[src/rtl/rv32_pkg.sv]
// Shared encodings for the multicycle RV32I controller: FSM states, opcodes,
// ALUOp / ALUControl codes and datapath mux select encodings.
package rv32_pkg;

  typedef enum logic [3:0] {
    S_FETCH    = 4'd0,
    S_DECODE   = 4'd1,
    S_MEMADR   = 4'd2,
    S_MEMREAD  = 4'd3,
    S_MEMWB    = 4'd4,
    S_MEMWRITE = 4'd5,
    S_EXECUTER = 4'd6,
    S_EXECUTEI = 4'd7,
    S_ALUWB    = 4'd8,
    S_JAL      = 4'd9,
    S_BEQ      = 4'd10
  } state_t;

  localparam logic [6:0] OP_LOAD  = 7'b0000011;
  localparam logic [6:0] OP_STORE = 7'b0100011;
  localparam logic [6:0] OP_R     = 7'b0110011;
  localparam logic [6:0] OP_I     = 7'b0010011;
  localparam logic [6:0] OP_JAL   = 7'b1101111;
  localparam logic [6:0] OP_BEQ   = 7'b1100011;

  typedef enum logic [1:0] {
    ALUOP_ADD   = 2'b00,
    ALUOP_SUB   = 2'b01,
    ALUOP_FUNCT = 2'b10
  } aluop_t;

  localparam logic [2:0] ALUC_ADD = 3'b000;
  localparam logic [2:0] ALUC_SUB = 3'b001;
  localparam logic [2:0] ALUC_AND = 3'b010;
  localparam logic [2:0] ALUC_OR  = 3'b011;
  localparam logic [2:0] ALUC_SLT = 3'b101;

  localparam logic [1:0] RES_ALUOUT = 2'b00;
  localparam logic [1:0] RES_DATA   = 2'b01;
  localparam logic [1:0] RES_ALURES = 2'b10;

  localparam logic [1:0] SRCA_PC    = 2'b00;
  localparam logic [1:0] SRCA_OLDPC = 2'b01;
  localparam logic [1:0] SRCA_RD1   = 2'b10;

  localparam logic [1:0] SRCB_RD2   = 2'b00;
  localparam logic [1:0] SRCB_IMM   = 2'b01;
  localparam logic [1:0] SRCB_FOUR  = 2'b10;

  localparam logic [1:0] IMM_I = 2'b00;
  localparam logic [1:0] IMM_S = 2'b01;
  localparam logic [1:0] IMM_B = 2'b10;
  localparam logic [1:0] IMM_J = 2'b11;

  function automatic logic [1:0] imm_src_of(input logic [6:0] op);
    case (op)
      OP_STORE: imm_src_of = IMM_S;
      OP_BEQ:   imm_src_of = IMM_B;
      OP_JAL:   imm_src_of = IMM_J;
      default:  imm_src_of = IMM_I;
    endcase
  endfunction

endpackage

[src/rtl/multicycle_controller_if.sv]
// Controller <-> datapath bundle. Optional mem_ready exists only when
// MC_MEM_READY_EN is defined.
interface multicycle_controller_if #(parameter int ALU_CTRL_W = 3) ();
  logic [6:0]            opcode;
  logic [2:0]            funct3;
  logic                  funct7_5;
  logic                  Zero;
  logic                  PCWrite;
  logic                  AdrSrc;
  logic                  MemWrite;
  logic                  IRWrite;
  logic [1:0]            ResultSrc;
  logic [1:0]            ALUSrcA;
  logic [1:0]            ALUSrcB;
  logic [1:0]            ImmSrc;
  logic [ALU_CTRL_W-1:0] ALUControl;
  logic                  RegWrite;
  logic                  IllegalInstr;
`ifdef MC_MEM_READY_EN
  // Memory handshake: the controller holds an access state with its outputs
  // stable; the access completes in the cycle where mem_ready is sampled 1.
  logic                  mem_ready;

  modport master (
    input  opcode, funct3, funct7_5, Zero, mem_ready,
    output PCWrite, AdrSrc, MemWrite, IRWrite, ResultSrc, ALUSrcA, ALUSrcB,
           ImmSrc, ALUControl, RegWrite, IllegalInstr
  );
  modport slave (
    output opcode, funct3, funct7_5, Zero, mem_ready,
    input  PCWrite, AdrSrc, MemWrite, IRWrite, ResultSrc, ALUSrcA, ALUSrcB,
           ImmSrc, ALUControl, RegWrite, IllegalInstr
  );
`else
  modport master (
    input  opcode, funct3, funct7_5, Zero,
    output PCWrite, AdrSrc, MemWrite, IRWrite, ResultSrc, ALUSrcA, ALUSrcB,
           ImmSrc, ALUControl, RegWrite, IllegalInstr
  );
  modport slave (
    output opcode, funct3, funct7_5, Zero,
    input  PCWrite, AdrSrc, MemWrite, IRWrite, ResultSrc, ALUSrcA, ALUSrcB,
           ImmSrc, ALUControl, RegWrite, IllegalInstr
  );
`endif
endinterface

[src/rtl/mc_alu_decoder.sv]
// Combinational ALUOp/funct -> ALUControl decode.
module mc_alu_decoder
  import rv32_pkg::*;
#(
  parameter int ALU_CTRL_W = 3
) (
  input  aluop_t                alu_op,
  input  logic [2:0]            funct3,
  input  logic                  op5,
  input  logic                  funct7_5,
  output logic [ALU_CTRL_W-1:0] alu_control
);

  always_comb begin
    alu_control = ALU_CTRL_W'(ALUC_ADD);
    case (alu_op)
      ALUOP_ADD: alu_control = ALU_CTRL_W'(ALUC_ADD);
      ALUOP_SUB: alu_control = ALU_CTRL_W'(ALUC_SUB);
      ALUOP_FUNCT: begin
        case (funct3)
          // I-type immediates may carry bit 30 set, so sub needs op5 too
          3'b000:  alu_control = (op5 & funct7_5) ? ALU_CTRL_W'(ALUC_SUB)
                                                  : ALU_CTRL_W'(ALUC_ADD);
          3'b010:  alu_control = ALU_CTRL_W'(ALUC_SLT);
          3'b110:  alu_control = ALU_CTRL_W'(ALUC_OR);
          3'b111:  alu_control = ALU_CTRL_W'(ALUC_AND);
          default: alu_control = ALU_CTRL_W'(ALUC_ADD);
        endcase
      end
      default: alu_control = ALU_CTRL_W'(ALUC_ADD);
    endcase
  end

endmodule

[src/rtl/multicycle_controller.sv]
// Multicycle RV32I sequencing FSM. Define MC_MEM_READY_EN to add memory
// wait states in FETCH/MEMREAD/MEMWRITE.
module multicycle_controller
  import rv32_pkg::*;
#(
  parameter int ALU_CTRL_W = 3
) (
  input  logic                    clk,
  input  logic                    reset,
  multicycle_controller_if.master bus,
  output state_t                  state_dbg
);

  state_t state, next_state;
  aluop_t alu_op;
  logic   mem_rdy;
  logic   pc_update, branch, ir_write, mem_write, reg_write, illegal;

`ifdef MC_MEM_READY_EN
  assign mem_rdy = bus.mem_ready;
`else
  assign mem_rdy = 1'b1;
`endif

  always_ff @(posedge clk) begin
    if (reset) state <= S_FETCH;
    else       state <= next_state;
  end

  always_comb begin
    next_state    = state;
    alu_op        = ALUOP_ADD;
    pc_update     = 1'b0;
    branch        = 1'b0;
    ir_write      = 1'b0;
    mem_write     = 1'b0;
    reg_write     = 1'b0;
    illegal       = 1'b0;
    bus.AdrSrc    = 1'b0;
    bus.ResultSrc = RES_ALUOUT;
    bus.ALUSrcA   = SRCA_PC;
    bus.ALUSrcB   = SRCB_RD2;
    case (state)
      S_FETCH: begin
        ir_write      = mem_rdy;
        pc_update     = mem_rdy;
        bus.ALUSrcA   = SRCA_PC;
        bus.ALUSrcB   = SRCB_FOUR;
        bus.ResultSrc = RES_ALURES;
        next_state    = mem_rdy ? S_DECODE : S_FETCH;
      end
      S_DECODE: begin
        // Precompute the branch target into ALUOut while decoding
        bus.ALUSrcA = SRCA_OLDPC;
        bus.ALUSrcB = SRCB_IMM;
        case (bus.opcode)
          OP_LOAD, OP_STORE: next_state = S_MEMADR;
          OP_R:              next_state = S_EXECUTER;
          OP_I:              next_state = S_EXECUTEI;
          OP_JAL:            next_state = S_JAL;
          OP_BEQ:            next_state = S_BEQ;
          default: begin
            illegal    = 1'b1;
            next_state = S_FETCH;
          end
        endcase
      end
      S_MEMADR: begin
        bus.ALUSrcA = SRCA_RD1;
        bus.ALUSrcB = SRCB_IMM;
        next_state  = bus.opcode[5] ? S_MEMWRITE : S_MEMREAD;
      end
      S_MEMREAD: begin
        bus.AdrSrc    = 1'b1;
        bus.ResultSrc = RES_ALUOUT;
        next_state    = mem_rdy ? S_MEMWB : S_MEMREAD;
      end
      S_MEMWB: begin
        bus.ResultSrc = RES_DATA;
        reg_write     = 1'b1;
        next_state    = S_FETCH;
      end
      S_MEMWRITE: begin
        bus.AdrSrc    = 1'b1;
        bus.ResultSrc = RES_ALUOUT;
        mem_write     = 1'b1;
        next_state    = mem_rdy ? S_FETCH : S_MEMWRITE;
      end
      S_EXECUTER: begin
        bus.ALUSrcA = SRCA_RD1;
        bus.ALUSrcB = SRCB_RD2;
        alu_op      = ALUOP_FUNCT;
        next_state  = S_ALUWB;
      end
      S_EXECUTEI: begin
        bus.ALUSrcA = SRCA_RD1;
        bus.ALUSrcB = SRCB_IMM;
        alu_op      = ALUOP_FUNCT;
        next_state  = S_ALUWB;
      end
      S_ALUWB: begin
        bus.ResultSrc = RES_ALUOUT;
        reg_write     = 1'b1;
        next_state    = S_FETCH;
      end
      S_JAL: begin
        bus.ALUSrcA   = SRCA_OLDPC;
        bus.ALUSrcB   = SRCB_FOUR;
        bus.ResultSrc = RES_ALUOUT;
        pc_update     = 1'b1;
        next_state    = S_ALUWB;
      end
      S_BEQ: begin
        bus.ALUSrcA   = SRCA_RD1;
        bus.ALUSrcB   = SRCB_RD2;
        bus.ResultSrc = RES_ALUOUT;
        alu_op        = ALUOP_SUB;
        branch        = 1'b1;
        next_state    = S_FETCH;
      end
      default: next_state = S_FETCH;
    endcase
  end

  // Reset suppresses every architectural write regardless of state
  assign bus.PCWrite      = ~reset & (pc_update | (branch & bus.Zero));
  assign bus.IRWrite      = ~reset & ir_write;
  assign bus.MemWrite     = ~reset & mem_write;
  assign bus.RegWrite     = ~reset & reg_write;
  assign bus.IllegalInstr = ~reset & illegal;
  assign bus.ImmSrc       = imm_src_of(bus.opcode);
  assign state_dbg        = state;

  mc_alu_decoder #(.ALU_CTRL_W(ALU_CTRL_W)) u_alu_dec (
    .alu_op      (alu_op),
    .funct3      (bus.funct3),
    .op5         (bus.opcode[5]),
    .funct7_5    (bus.funct7_5),
    .alu_control (bus.ALUControl)
  );

endmodule

[src/flat_wrapper.sv]
// flat-port wrapper written by rule: the top's interface ports become plain ports
module multicycle_controller_flat import rv32_pkg::*;
#(
  parameter int ALU_CTRL_W = 3
)
  (clk, reset, state_dbg, bus_opcode, bus_funct3, bus_funct7_5, bus_Zero, bus_PCWrite, bus_AdrSrc, bus_MemWrite, bus_IRWrite, bus_ResultSrc, bus_ALUSrcA, bus_ALUSrcB, bus_ImmSrc, bus_ALUControl, bus_RegWrite, bus_IllegalInstr);
  multicycle_controller_if #(.ALU_CTRL_W(ALU_CTRL_W)) bus_i ();
  input  logic clk;
  input  logic reset;
  output state_t state_dbg;
  input wire logic [$bits(bus_i.opcode)-1:0] bus_opcode;
  input wire logic [$bits(bus_i.funct3)-1:0] bus_funct3;
  input wire logic [$bits(bus_i.funct7_5)-1:0] bus_funct7_5;
  input wire logic [$bits(bus_i.Zero)-1:0] bus_Zero;
  output wire logic [$bits(bus_i.PCWrite)-1:0] bus_PCWrite;
  output wire logic [$bits(bus_i.AdrSrc)-1:0] bus_AdrSrc;
  output wire logic [$bits(bus_i.MemWrite)-1:0] bus_MemWrite;
  output wire logic [$bits(bus_i.IRWrite)-1:0] bus_IRWrite;
  output wire logic [$bits(bus_i.ResultSrc)-1:0] bus_ResultSrc;
  output wire logic [$bits(bus_i.ALUSrcA)-1:0] bus_ALUSrcA;
  output wire logic [$bits(bus_i.ALUSrcB)-1:0] bus_ALUSrcB;
  output wire logic [$bits(bus_i.ImmSrc)-1:0] bus_ImmSrc;
  output wire logic [$bits(bus_i.ALUControl)-1:0] bus_ALUControl;
  output wire logic [$bits(bus_i.RegWrite)-1:0] bus_RegWrite;
  output wire logic [$bits(bus_i.IllegalInstr)-1:0] bus_IllegalInstr;
  assign bus_i.opcode = bus_opcode;
  assign bus_i.funct3 = bus_funct3;
  assign bus_i.funct7_5 = bus_funct7_5;
  assign bus_i.Zero = bus_Zero;
  assign bus_PCWrite = bus_i.PCWrite;
  assign bus_AdrSrc = bus_i.AdrSrc;
  assign bus_MemWrite = bus_i.MemWrite;
  assign bus_IRWrite = bus_i.IRWrite;
  assign bus_ResultSrc = bus_i.ResultSrc;
  assign bus_ALUSrcA = bus_i.ALUSrcA;
  assign bus_ALUSrcB = bus_i.ALUSrcB;
  assign bus_ImmSrc = bus_i.ImmSrc;
  assign bus_ALUControl = bus_i.ALUControl;
  assign bus_RegWrite = bus_i.RegWrite;
  assign bus_IllegalInstr = bus_i.IllegalInstr;
  multicycle_controller #(.ALU_CTRL_W(ALU_CTRL_W)) u_core (.clk(clk), .reset(reset), .bus(bus_i), .state_dbg(state_dbg));
endmodule
[config.mk]
export PLATFORM = ihp-sg13g2
export DESIGN_NAME = multicycle_controller_flat
export DESIGN_NICKNAME = d
export VERILOG_FILES = /design/src/rtl/rv32_pkg.sv /design/src/rtl/multicycle_controller_if.sv /design/src/rtl/mc_alu_decoder.sv /design/src/rtl/multicycle_controller.sv /design/src/flat_wrapper.sv
export SDC_FILE = /design/constraint.sdc
export NUM_CORES = 1
export LEC_CHECK = 0
export ABC_CLOCK_PERIOD_IN_PS = 1000
export BUFFER_PORTS_ARGS = -buffer_cell sg13g2_buf_2
export CORE_AREA = 18 18 81 84
export CTS_BUF_LIST = sg13g2_buf_4
export DETAILED_ROUTE_END_ITERATION = 10
export DIE_AREA = 0 0 99 102
export SLEW_MARGIN = 25
export SYNTH_ARGS = -nofsm -noshare
export SYNTH_HDL_FRONTEND = slang
export SYNTH_SLANG_ARGS = --single-unit
export TNS_END_PERCENT = 10
[constraint.sdc]
create_clock -name clk -period 1 [get_ports clk]
set_input_delay 0.05 -clock clk [delete_from_list [all_inputs] [get_ports clk]]
set_output_delay 0.05 -clock clk [all_outputs]
set_load 0.1 [all_outputs]
**Word level (Yosys, flattened, before mapping)**

Cells that the tools add are included.

- Add/subtract/negate cells: 0
- Multiply operators: 0
- Divide/modulo/power cells: 0
- $lt $le $gt $ge: 0
- Equal/unequal tests: 21
- Shifts and indexed selects: 0
- Multiplexer cells: 19
- Bitwise operators: 9
- Reduce and logical (&&, ||, !) cells: 12

Operator list:

| cell | number |
|---|---|
| 4-bit one-hot mux with 5 select lines | 2 |
| 4-bit by 3-bit equality test with 1-bit output (second input constant) | 4 |
| 2-bit one-hot mux with 2 select lines | 4 |
| 7-bit by 6-bit equality test with 1-bit output (second input constant) | 2 |
| 7-bit equality test (second input constant) | 2 |
| 4-bit equality test (second input constant) | 3 |
| 3-bit one-hot mux with 4 select lines | 1 |
| 2-bit OR reduction | 6 |
| 1-bit 2-to-1 mux | 9 |
| 4-bit by 2-bit equality test with 1-bit output (second input constant) | 2 |
| 1-bit AND | 7 |
| 7-bit by 2-bit equality test with 1-bit output (second input constant) | 1 |
| 7-bit by 5-bit equality test with 1-bit output (second input constant) | 1 |
| 3-bit equality test (second input constant) | 2 |
| 2-bit one-hot mux with 3 select lines | 1 |
| 3-bit one-hot mux with 2 select lines | 1 |
| 3-bit OR reduction | 2 |
| 6-bit OR reduction | 1 |
| 4-bit by 1-bit equality test with 1-bit output (second input constant) | 1 |
| 4-bit logical NOT | 1 |
| 4-bit OR reduction | 1 |
| 3-bit by 2-bit equality test with 1-bit output (second input constant) | 1 |
| 3-bit logical NOT | 1 |
| 3-bit 2-to-1 mux | 1 |
| other kinds (4) | 4 |

- Register bits after elaboration: 4
- Latch bits: 0
- Memory bits (writable): 0
- Bits in read-only memories: 0
- Bits of input ports: 14
- Output and inout bits: 21
- Memories kept: 0

**Longest topological paths before layout**

Gate-level depths: netlist of the first run.

- Word-level depth: 5
- Mapped depth: 4
- Gate-level depth less buffers: 4

**Hierarchy**

From an unflattened synthesis of the first run, not the netlist that was laid out.

- Cells, all modules: 80
- Area total of the unflattened synthesis: 961.6 um2

Modules (own cells, without submodules):

| module | instances | cells an instance | area each (um2) | seq. area each (um2) |
|---|---|---|---|---|
| multicycle_controller | 1 | 71 | 874.5 | 196.0 |
| mc_alu_decoder | 1 | 9 | 87.1 | 0.0 |

**Worst setup path before layout of the first run**

No wires, ideal clock.

- Path type: reg2out
- From: reg u_core.state[2], in the netlist u_core.state_dbg[2]
- To: out bus_ALUControl[2]
- Data arrival time: 2.127 ns
- Path slack: -1.177 ns
- Cell stages (with the launch flop): 5
- Cells stage by stage: dfrbpq_1 -> buf_8 -> nor2b_1 -> nand2_1 -> nor4_1

- Longest elaborated chain between the ends: 5
- Elaborated cells between the ends (all ways): 8
- Those cells by class: eq/ne: 5; mux: 2; reduce/logical: 1

Ends and longest elaborated chain:

| element | line | text |
|---|---|---|
| from (decl) | multicycle_controller.sv:14 | `state_t state, next_state;` |
| from (signal assigned) | multicycle_controller.sv:27 | `else state <= next_state;` |
| 4-bit by 3-bit equality test with 1-bit output | multicycle_controller.sv:43 | `case (state)` |
| 2-bit OR reduction (no line) | n/a |  |
| 2-bit one-hot mux with 2 select lines * | multicycle_controller.sv:43 |  |
| 2-bit equality test / 2-bit by 1-bit equality test with 1-bit output (equally long branches) | mc_alu_decoder.sv:16 | `case (alu_op)` |
| 3-bit one-hot mux with 2 select lines * | mc_alu_decoder.sv:16 |  |
| to (decl) | flat_wrapper.sv:23 | `output wire logic [$bits(bus_i.ALUControl)-1:0] bus_ALUControl;` |

Mark *: on every way between the ends. The rest lies on a longest branch, timed or not.

**Final worst setup path of the first run**

- From: reg u_core.state[2], in the netlist u_core.state_dbg[2]
- To: out bus_IllegalInstr

- Longest elaborated chain between the ends: 3

Ends and longest elaborated chain:

| element | line | text |
|---|---|---|
| 4-bit by 1-bit equality test with 1-bit output | multicycle_controller.sv:43 |  |
| 1-bit 2-to-1 mux | multicycle_controller.sv:43 |  |
| 1-bit AND | multicycle_controller.sv:130 | `assign bus.IllegalInstr = ~reset & illegal;` |
| to (decl) | flat_wrapper.sv:25 | `output wire logic [$bits(bus_i.IllegalInstr)-1:0] bus_IllegalInstr;` |

Every way passes these cells.

==> results of run 1 <==
==> synthesized netlist by cell type <==
cell | count | share of area
a21o_1 | 1 | 0.013
a21oi_1 | 6 | 0.058
a22oi_1 | 2 | 0.023
and2_1 | 1 | 0.0096
buf_1 | 1 | 0.0077
buf_2 | 2 | 0.019
buf_8 | 1 | 0.025
dfrbpq_1 | 4 | 0.21
inv_1 | 8 | 0.046
nand2_1 | 5 | 0.039
nand2_2 | 1 | 0.012
nand2b_1 | 2 | 0.019
nand2b_2 | 2 | 0.031
nand3_1 | 5 | 0.048
nand3b_1 | 2 | 0.027
nand4_1 | 1 | 0.012
nor2_1 | 6 | 0.046
nor2_2 | 1 | 0.012
nor2b_1 | 3 | 0.029
nor3_1 | 11 | 0.11
nor4_1 | 4 | 0.046
nor4_2 | 2 | 0.046
o21ai_1 | 4 | 0.039
or2_1 | 1 | 0.0096
or4_1 | 1 | 0.015
tiehi | 1 | 0.0077
xnor2_1 | 1 | 0.015
xor2_1 | 2 | 0.031
==> final timing paths <==
| check | start | endpoint | slack, ps |
|---|---|---|---|
| setup / recovery | u_core.state_dbg[2] | bus_IllegalInstr | -30 |
| hold / removal | reset | u_core.state_dbg[3] | 70 |
| setup reg to reg | u_core.state_dbg[1] | u_core.state_dbg[0] | 130 |
| hold reg to reg | u_core.state_dbg[0] | u_core.state_dbg[0] | 430 |
==> worst max-delay path: stages, from the launching register on <==
cell	delay, ps
dfrbpq_2	230
nor2_2	120
nand2_2	110
nor4_2	230
buf_16	150
==> placed cells by master, fill, tap and decap left out, drive strengths merged, types with 2 or more instances in the layout <==
cell type | synthesis | routed
buf | 4 | 53
nor3 | 11 | 11
inv | 8 | 8
nor2 | 7 | 7
nor4 | 6 | 6
a21oi | 6 | 6
nand2 | 6 | 6
nand3 | 5 | 5
o21ai | 4 | 4
dfrbpq | 4 | 4
tiehi | 1 | 4
nand2b | 4 | 4
nor2b | 3 | 3
a22oi | 2 | 2
xor2 | 2 | 2
nand3b | 2 | 2
==> timing repair <==
| item | in CTS | in global routing |
|---|---|---|
| gates resized for setup | 6 | 8 |
| pin swaps | 5 | 9 |
| setup buffers | 2 | 8 |
| setup endpoints to repair | 8 | 11 |
==> kinds of logic after synthesis <==
logic type                after synthesis  synth area share
AOI/OAI and AO/OA                      13             0.133
other                                   1           0.00771
buffers and inverters                  12            0.0983
and+or+nand+nor                        48             0.507
DFF                                     4             0.208
xor gates and xnor gates                3            0.0462
==> power by group through the flow <==
| stage | clock, mW | sequential, mW | combinational, mW |
|---|---|---|---|
| detailed placement | 0 | 0.229 | 0.260 |
| global placement | 0 | 0.228 | 0.256 |
| finish | 0.152 | 0.227 | 0.275 |
| global route | 0.161 | 0.228 | 0.290 |
| CTS | 0.153 | 0.227 | 0.263 |
| floorplan | 0 | 0.238 | 0.136 |
==> stage by stage <==
stage	setup TNS [ps]	setup WS, ps
6_report	-86.3	-31.5
3_3_place_gp	0	104
4_1_cts	-128	-36.4
3_5_place_dp	0	103
2_1_floorplan	-4060	-466
5_1_grt	-495	-110
==> final cells by class <==
class                   instances  area [um^2]
clock buffers                   3         43.5
flip-flops and latches          4          203
fillers                       235         1960
repair buffers                 50          951
tie cells                       4         29.0
multi-input cells              64          780
inverters                       8         43.5
==> per-layer routing <==
metal,GRT usage,up-vias
Metal4,0,0
Metal5,0,-
Metal1,-,387
Metal2,0.123,335
Metal3,0.0647,12
==> results.txt, run 1 <==
WL Metal3 -> 1220 um
row count -> 17
Max Cap Viol -> 0
switching share of power -> 0.321
fin crit share -> 1.03
ANT cells -> 0
Distinct cells, synth -> 28
Placeable Area -> 0.00401 mm^2
hold buffer count at CTS -> 0
power per cell area -> 319 mW/mm^2
Hold/Removal Path Class -> input port to flip-flop
# port buffers -> 34
routed vias -> 734
Metal2 wire length -> 2000 um
slack of the critical path -> -31.5 ps
GPL Wtd Cong -> 0.517
first-pass GRT wire length -> 5000 um
Num CTS Buffers -> 3
max-fanout violation count -> 0
CP arrival -> 980 ps
worst-margin pin slew -> 219 ps
CTS Root Buffer Type -> buf_4
Worst Path Required -> 950 ps
Final Util -> 0.511
Sink Count -> 4
number of DRC violations after detailed-routing iteration 0 -> 64
Placed Cells -> 120
largest net degree at the start of global routing -> 9
clock tree buffer depth -> 2
DRT Pass-1 Iters -> 4
area added between synthesis and finish -> 118%
clock latency on the worst-skew pair -> 160 ps
max FFs per register -> 4
vias per inst -> 5.52
gr ovfl total -> 0
share of layout cells above drive strength 1 -> 0.541
post-layout minimum cycle time -> 1030 ps
Critical Path Fanout Max -> 7
Clk network pwr share -> 0.232
Die X -> 99 um
max frequency -> 969 MHz
sw power -> 0.210 mW
Total GRT Usage -> 0.0455
Synth Warn # -> 1
final net count -> 149
CTS H-tree depth -> 1
Antenna Nets Post-Route -> 0
wire per inst -> 24.5 um
Pins Over Slew Limit -> 0
Hold Slack -> 74.7 ps
share of power burned in registers -> 0.347
Final Power -> 0.655 mW
die height -> 102 um
HPWL after detailed placement -> 2590 um
Cell Area, Synth -> 942 um^2
Max Used Layer -> Metal4
Crit. End Element -> output pin
Max-slew headroom -> 0.913
Syn Inst Count -> 81
top-level I/O count -> 35
Syn Area/Cell -> 11.6 um^2
final instance area -> 0.00205 mm^2
Reg2Reg Depth -> 5
P_leak -> 146 nW
unrepaired setup endpoints after global routing -> true
Well Taps -> 0
internal cell power -> 0.444 mW
Clock Skew -> 1.91 ps
critical path class -> flip-flop to output pin
sequential element share of the synthesized area -> 0.208
vias in the first global route -> 781
CP startpoint kind -> flip-flop
CTS tree -> done
full die area -> 0.0101 mm^2
final WL -> 3260 um
Initial Util -> 0.235
WHS Path Cells -> 2
failing checks -> negative setup slack
Yosys reg bits -> 4
initial antenna violation count -> 0
# DRC -> 0
Final Hold Fails -> 0
clk slew on worst S/H paths -> 30 ps
Comb pwr share -> 0.421
outcome -> finished with violations
Final Setup Violations -> 4
Area after DPL -> 0.00184 mm^2
Metal4 WL post-DR -> 39 um
worst vdd ir -> 0.00359 V
non-filler instance count after layout -> 133
(Power assumes the default switching activity.)
==> run 2, diff against run 1 <==
Settings changed: ABC_CLOCK_PERIOD_IN_PS 1000 to 1300, BUFFER_PORTS_ARGS -buffer_cell sg13g2_buf_2 to -buffer_cell sg13g2_buf_1, SLEW_MARGIN 25 to 20.
Clock period 1 ns to 1.3 ns, I/O delays scaled along.
==> run 2 against run 1 <==
  * The flow now finishes without violations
  * Final cell count decreased by 6.8%
  * Sequential cell count unchanged
  * Register-to-register slack better by 200 ps
  * Routed wire length shrank 13%
  * Critical path type unchanged
  * Critical endpoint is now bus_ALUSrcB[0]
==> results.txt, run 2 (synthesized netlist as in run 1, its figures left out) <==
# DRC -> 0 (unchanged)
Well Taps -> 0 (unchanged)
Total GRT Usage -> 0.0410 (-0.00448)
CP arrival -> 1110 ps (+130 ps)
vias per inst -> 5.49 (-0.49%)
final instance area -> 0.00150 mm^2 (-27%)
Worst path max stage delay -> 260 ps (+30 ps)
critical path launch point -> u_core.state_dbg[2]
CTS H-tree depth -> 1 (unchanged)
number of DRC violations after detailed-routing iteration 0 -> 38 (-41%)
final WL -> 2850 um (-13%)
gr ovfl total -> 0 (unchanged)
largest net degree at the start of global routing -> 9 (unchanged)
setup bufs post-CTS -> 0 (-2)
max-fanout violation count -> 0 (unchanged)
# port buffers -> 34 (unchanged)
CP max stage cell -> dfrbpq_1
Final Hold Fails -> 0 (unchanged)
max FFs per register -> 4 (unchanged)
Critical Path Fanout Max -> 8 (+1)
Sink Count -> 4 (unchanged)
Num CTS Buffers -> 3 (unchanged)
power per cell area -> 302 mW/mm^2 (-5.4%)
DRT Pass-1 Iters -> 4 (unchanged)
final net count -> 140 (-6.0%)
HPWL after detailed placement -> 2470 um (-4.8%)
dpl ws -> 298 ps (+195 ps)
reg2reg end -> u_core.state_dbg[0]
worst-margin pin slew -> 427 ps (+209 ps)
Area after DPL -> 0.00145 mm^2 (-21%)
CTS Root Buffer Type -> buf_4
routed vias -> 681 (-7.2%)
Clock Skew -> 0.445 ps (-1.47 ps)
Final Setup Violations -> 0 (-4)
Min-Delay Startpoint -> bus_opcode[4]
P_leak -> 165 nW (+13%)
initial antenna violation count -> 0 (unchanged)
row count -> 17 (unchanged)
top-level I/O count -> 35 (unchanged)
GPL Wtd Cong -> 0.486 (-6.0%)
Reg2Reg Depth -> 5 (unchanged)
die height -> 102 um (unchanged)
WHS Path Cells -> 3 (+1)
Pins Over Slew Limit -> 0 (unchanged)
wire per inst -> 23.0 um (-6.2%)
hold buffer count at CTS -> 0 (unchanged)
R2R Path Start -> u_core.state_dbg[3]
vias in the first global route -> 743 (-4.9%)
area added between synthesis and finish -> 59.0%
full die area -> 0.0101 mm^2 (unchanged)
outcome -> finished, final reports clean
fin crit share -> 0.905
Fillers -> 274 (+17%)
share of layout cells above drive strength 1 -> 0.306 (-0.235)
Initial Util -> 0.235 (unchanged)
clock tree buffer depth -> 2 (unchanged)
Crit. End Element -> output pin
Gates resized, CTS repair -> 0 (-6)
Worst Path Required -> 1240 ps (+290 ps)
slack of the critical path -> 123 ps (+155 ps)
most common cell after layout, fill and taps aside -> buf_1
CP startpoint kind -> flip-flop
first-pass GRT wire length -> 4670 um (-6.8%)
Placeable Area -> 0.00401 mm^2 (unchanged)
critical path class -> flip-flop to output pin
Hold/Removal Path Class -> input port to flip-flop
Max Cap Viol -> 0 (unchanged)
setup tns final -> 0 ps (+86.3 ps)
worst vdd ir -> 0.00293 V (-18%)
Die X -> 99 um (unchanged)
R2R Setup Slk -> 330 ps (+200 ps)
ANT cells -> 0 (unchanged)
most frequent cells in the layout -> buf_1 (20), buf_4 (11), inv_1 (8)
CTS tree -> done
post-layout minimum cycle time -> 1180 ps
Final Util -> 0.373 (-0.138)
clk slew on worst S/H paths -> 30 ps (about the same)
Antenna Nets Post-Route -> 0 (unchanged)
unrepaired setup endpoints after global routing -> false
clock latency on the worst-skew pair -> 150 ps (about the same)
worst-path cell chain -> buf_1, xnor2_1, a21oi_1, nor2_1, buf_8
Hold EP -> u_core.state_dbg[2]
Max-slew headroom -> 0.830 (-0.0832)
max frequency -> 850 MHz
-- run 2: area by class of cell --
| cell class | instances | area, um^2 | share of cell area |
|---|---|---|---|
| multi-input cells | 64 | 719 | 0.480 |
| repair buffers | 41 | 466 | 0.312 |
| flip-flops and latches | 4 | 196 | 0.131 |
| clock buffers | 3 | 43.5 | 0.0291 |
| tie cells | 4 | 29.0 | 0.0194 |
| inverters | 8 | 43.5 | 0.0291 |
-- run 2: stage by stage --
step / hold slack (ps) / power (mW) / instances
final: 117 / 0.452 / 124
after detailed placement: 279 / 0.338 / 121
after CTS: 120 / 0.455 / 124
after floorplan: 118 / 0.284 / 84
after global placement: 276 / 0.336 / 121
after global routing: 143 / 0.472 / 124
-- run 2: report_power, final --
group | internal, mW | total, mW | switching, mW
logic | 0.0481 | 0.165 | 0.117
clock network | 0.0836 | 0.115 | 0.0312
registers | 0.170 | 0.172 | 0.00272
-- run 2: routing by layer --
| layer | wire, um | vias to the layer above | track usage |
|---|---|---|---|
| Metal5 | 0 | - | 0 |
| Metal4 | 35 | 0 | 0 |
| Metal3 | 1250 | 10 | 0.0617 |
| Metal2 | 1570 | 304 | 0.107 |
| Metal1 | - | 367 | - |
-- run 2: worst max-delay path by stage --
stage	end	slack [ps]
2_1_floorplan	bus_MemWrite	-400
3_3_place_gp	bus_ALUSrcB[0]	330
3_5_place_dp	bus_ALUSrcB[0]	300
4_1_cts	bus_ALUSrcB[0]	130
5_1_grt	bus_PCWrite	30
6_report	bus_ALUSrcB[0]	120
-- run 2: worst max-delay path, delay by kind of cell (launching register included) --
family | cells | cell delay (ps)
AOI/OAI and AO/OA | 1 | 100
xor gates and xnor gates | 1 | 160
buffers and inverters | 2 | 330
DFF | 1 | 260
and+or+nand+nor | 1 | 100
==> run 3, diff against run 2 <==
--- a/config.mk
+++ b/config.mk
@@ -13,2 +13,3 @@
 export DIE_AREA = 0 0 99 102
+export RECOVER_POWER = 100
 export SLEW_MARGIN = 20
==> constraint.sdc (replaced) <==
create_clock -name clk -period 1.3 [get_ports clk]
set_input_delay 0.13 -clock clk [delete_from_list [all_inputs] [get_ports clk]]
set_output_delay 0.13 -clock clk [all_outputs]
set_load 0.1 [all_outputs]
==> run 3 against run 2 <==
  * Combinational power about the same
  * Utilization fell by 1.4 points
  * Sequential share of layout area increased by 0.91 points
  * Die area unchanged
  * Setup slack better by 9.4 ps
  * Register-to-register slack gained 20 ps
  * Largest cell class unchanged
  * Largest power group unchanged
  * Highest routed layer unchanged
==> results.txt, run 3 (synthesized netlist as in run 1, its figures left out) <==
outcome -> finished, final reports clean
setup bufs post-CTS -> 0 (unchanged)
area of the multi-input gates -> 717 um^2 (-0.25%)
Worst Path Required -> 1170 ps (-70 ps)
Placed Cells -> 121 (unchanged)
Max-slew headroom -> 0.831 (+0.00171)
# port buffers -> 34 (unchanged)
worst vdd ir -> 0.00232 V (-21%)
Hold Slack -> 184 ps (+67.7 ps)
CP arrival -> 1040 ps (-70 ps)
vias in the first global route -> 711 (-4.3%)
clock tree buffer depth -> 2 (unchanged)
CP startpoint kind -> flip-flop
Sink Count -> 4 (unchanged)
HPWL after detailed placement -> 2440 um (-1.1%)
number of DRC violations after detailed-routing iteration 0 -> 27 (-29%)
largest net degree at the start of global routing -> 9 (unchanged)
fin crit share -> 0.898 (-0.00720)
hold buffer count at CTS -> 0 (unchanged)
die height -> 102 um (unchanged)
Max Cap Viol -> 0 (unchanged)
non-filler instance count after layout -> 125 (+0.81%)
Placeable Area -> 0.00401 mm^2 (unchanged)
Well Taps -> 0 (unchanged)
Pins Over Slew Limit -> 0 (unchanged)
clock latency on the worst-skew pair -> 150 ps (about the same)
# DRC -> 0 (unchanged)
post-layout minimum cycle time -> 1170 ps (-9.36 ps)
gr ovfl total -> 0 (unchanged)
Die X -> 99 um (unchanged)
Reg area -> 201 um^2 (+2.8%)
CTS H-tree depth -> 1 (unchanged)
Hold/Removal Path Class -> input port to flip-flop
Clock Skew -> 2.55 ps (+2.10 ps)
vias per inst -> 5.58 (+1.7%)
Total GRT Usage -> 0.0393 (-0.00167)
DRT Pass-1 Iters -> 4 (unchanged)
Initial Util -> 0.235 (unchanged)
Crit. End Element -> output pin
final net count -> 140 (unchanged)
Critical Path Fanout Max -> 6 (-2)
worst-margin pin slew -> 423 ps (-4.30 ps)
max frequency -> 857 MHz (+0.80%)
worst-path cell chain -> buf_1, nand2b_1, buf_1, nor3_2, buf_2
row count -> 17 (unchanged)
Area after DPL -> 0.00155 mm^2 (+6.6%)
final instance area -> 0.00144 mm^2 (-3.9%)
final WL -> 2790 um (-2.3%)
max FFs per register -> 4 (unchanged)
critical path class -> flip-flop to output pin
CTS Root Buffer Type -> buf_4
share of layout cells above drive strength 1 -> 0.312 (+0.00555)
Num CTS Buffers -> 3 (unchanged)
clk slew on worst S/H paths -> 30 ps (about the same)
routed vias -> 698 (+2.5%)
Final Setup Violations -> 0 (unchanged)
wire per inst -> 22.3 um (-3.1%)
first-pass GRT wire length -> 4470 um (-4.2%)
GPL Wtd Cong -> 0.459 (-5.7%)
CP dominant cell by count -> buf_1
CP max stage cell -> buf_2
full die area -> 0.0101 mm^2 (unchanged)
Antenna Nets Post-Route -> 0 (unchanged)
Gates resized, CTS repair -> 0 (unchanged)
power per cell area -> 317 mW/mm^2 (+5.1%)
Fillers -> 295 (+7.7%)
most common cell after layout, fill and taps aside -> buf_1
Final Util -> 0.359 (-0.0145)
P_leak -> 163 nW (-1.1%)
most frequent cells in the layout -> buf_1 (23), buf_2 (12), inv_1 (9)
initial antenna violation count -> 0 (unchanged)
Final Hold Fails -> 0 (unchanged)
unrepaired setup endpoints after global routing -> false
ANT cells -> 0 (unchanged)
area added between synthesis and finish -> 52.8%
max-fanout violation count -> 0 (unchanged)
top-level I/O count -> 35 (unchanged)
CTS tree -> done
Worst path max stage delay -> 240 ps (-20 ps)
-- run 3: worst max-delay path: cells and delay by family (launching register included) --
| kind | cells | cell delay [ps] |
|---|---|---|
| simple gates | 2 | 190 |
| buf+inv | 3 | 490 |
| flops | 1 | 210 |
-- run 3: where the power goes --
group / switching, mW / internal, mW
Sequential: 0.00277 / 0.170
Combinational: 0.115 / 0.0475
Clock: 0.0349 / 0.0860
Total: 0.153 / 0.304
-- run 3: per-stage QoR --
stage	total power, mW	TNS, ps	setup slack, ps
2_1_floorplan	0.286	-2230	-326
3_3_place_gp	0.344	0	338
3_5_place_dp	0.345	0	290
4_1_cts	0.468	0	119
5_1_grt	0.475	0	16.7
6_report	0.457	0	133
-- run 3: path summary, 6_finish.rpt --
check / from / end / slack (ps) / depth (start not counted)
setup reg to reg: u_core.state_dbg[0] / u_core.state_dbg[0] / 350 / 4
setup / recovery: u_core.state_dbg[2] / bus_ResultSrc[0] / 130 / 5
hold / removal: bus_opcode[4] / u_core.state_dbg[2] / 180 / 3
hold reg to reg: u_core.state_dbg[1] / u_core.state_dbg[1] / 340 / 2
-- run 3: metal layers --
metal	share of wire	wire (um)	vias up	global-route usage
Metal1	-	-	368	-
Metal3	0.43	1210	12	0.0569
Metal5	0	0	-	0
Metal2	0.55	1540	318	0.105
Metal4	0.015	43	0	0
-- run 3: layout make-up --
cell class	instances	area share
flip-flops and latches	4	0.140
multi-input cells	64	0.498
clock inverters	1	0.00378
inverters	8	0.0303
tie cells	4	0.0202
repair buffers	41	0.277
clock buffers	3	0.0303
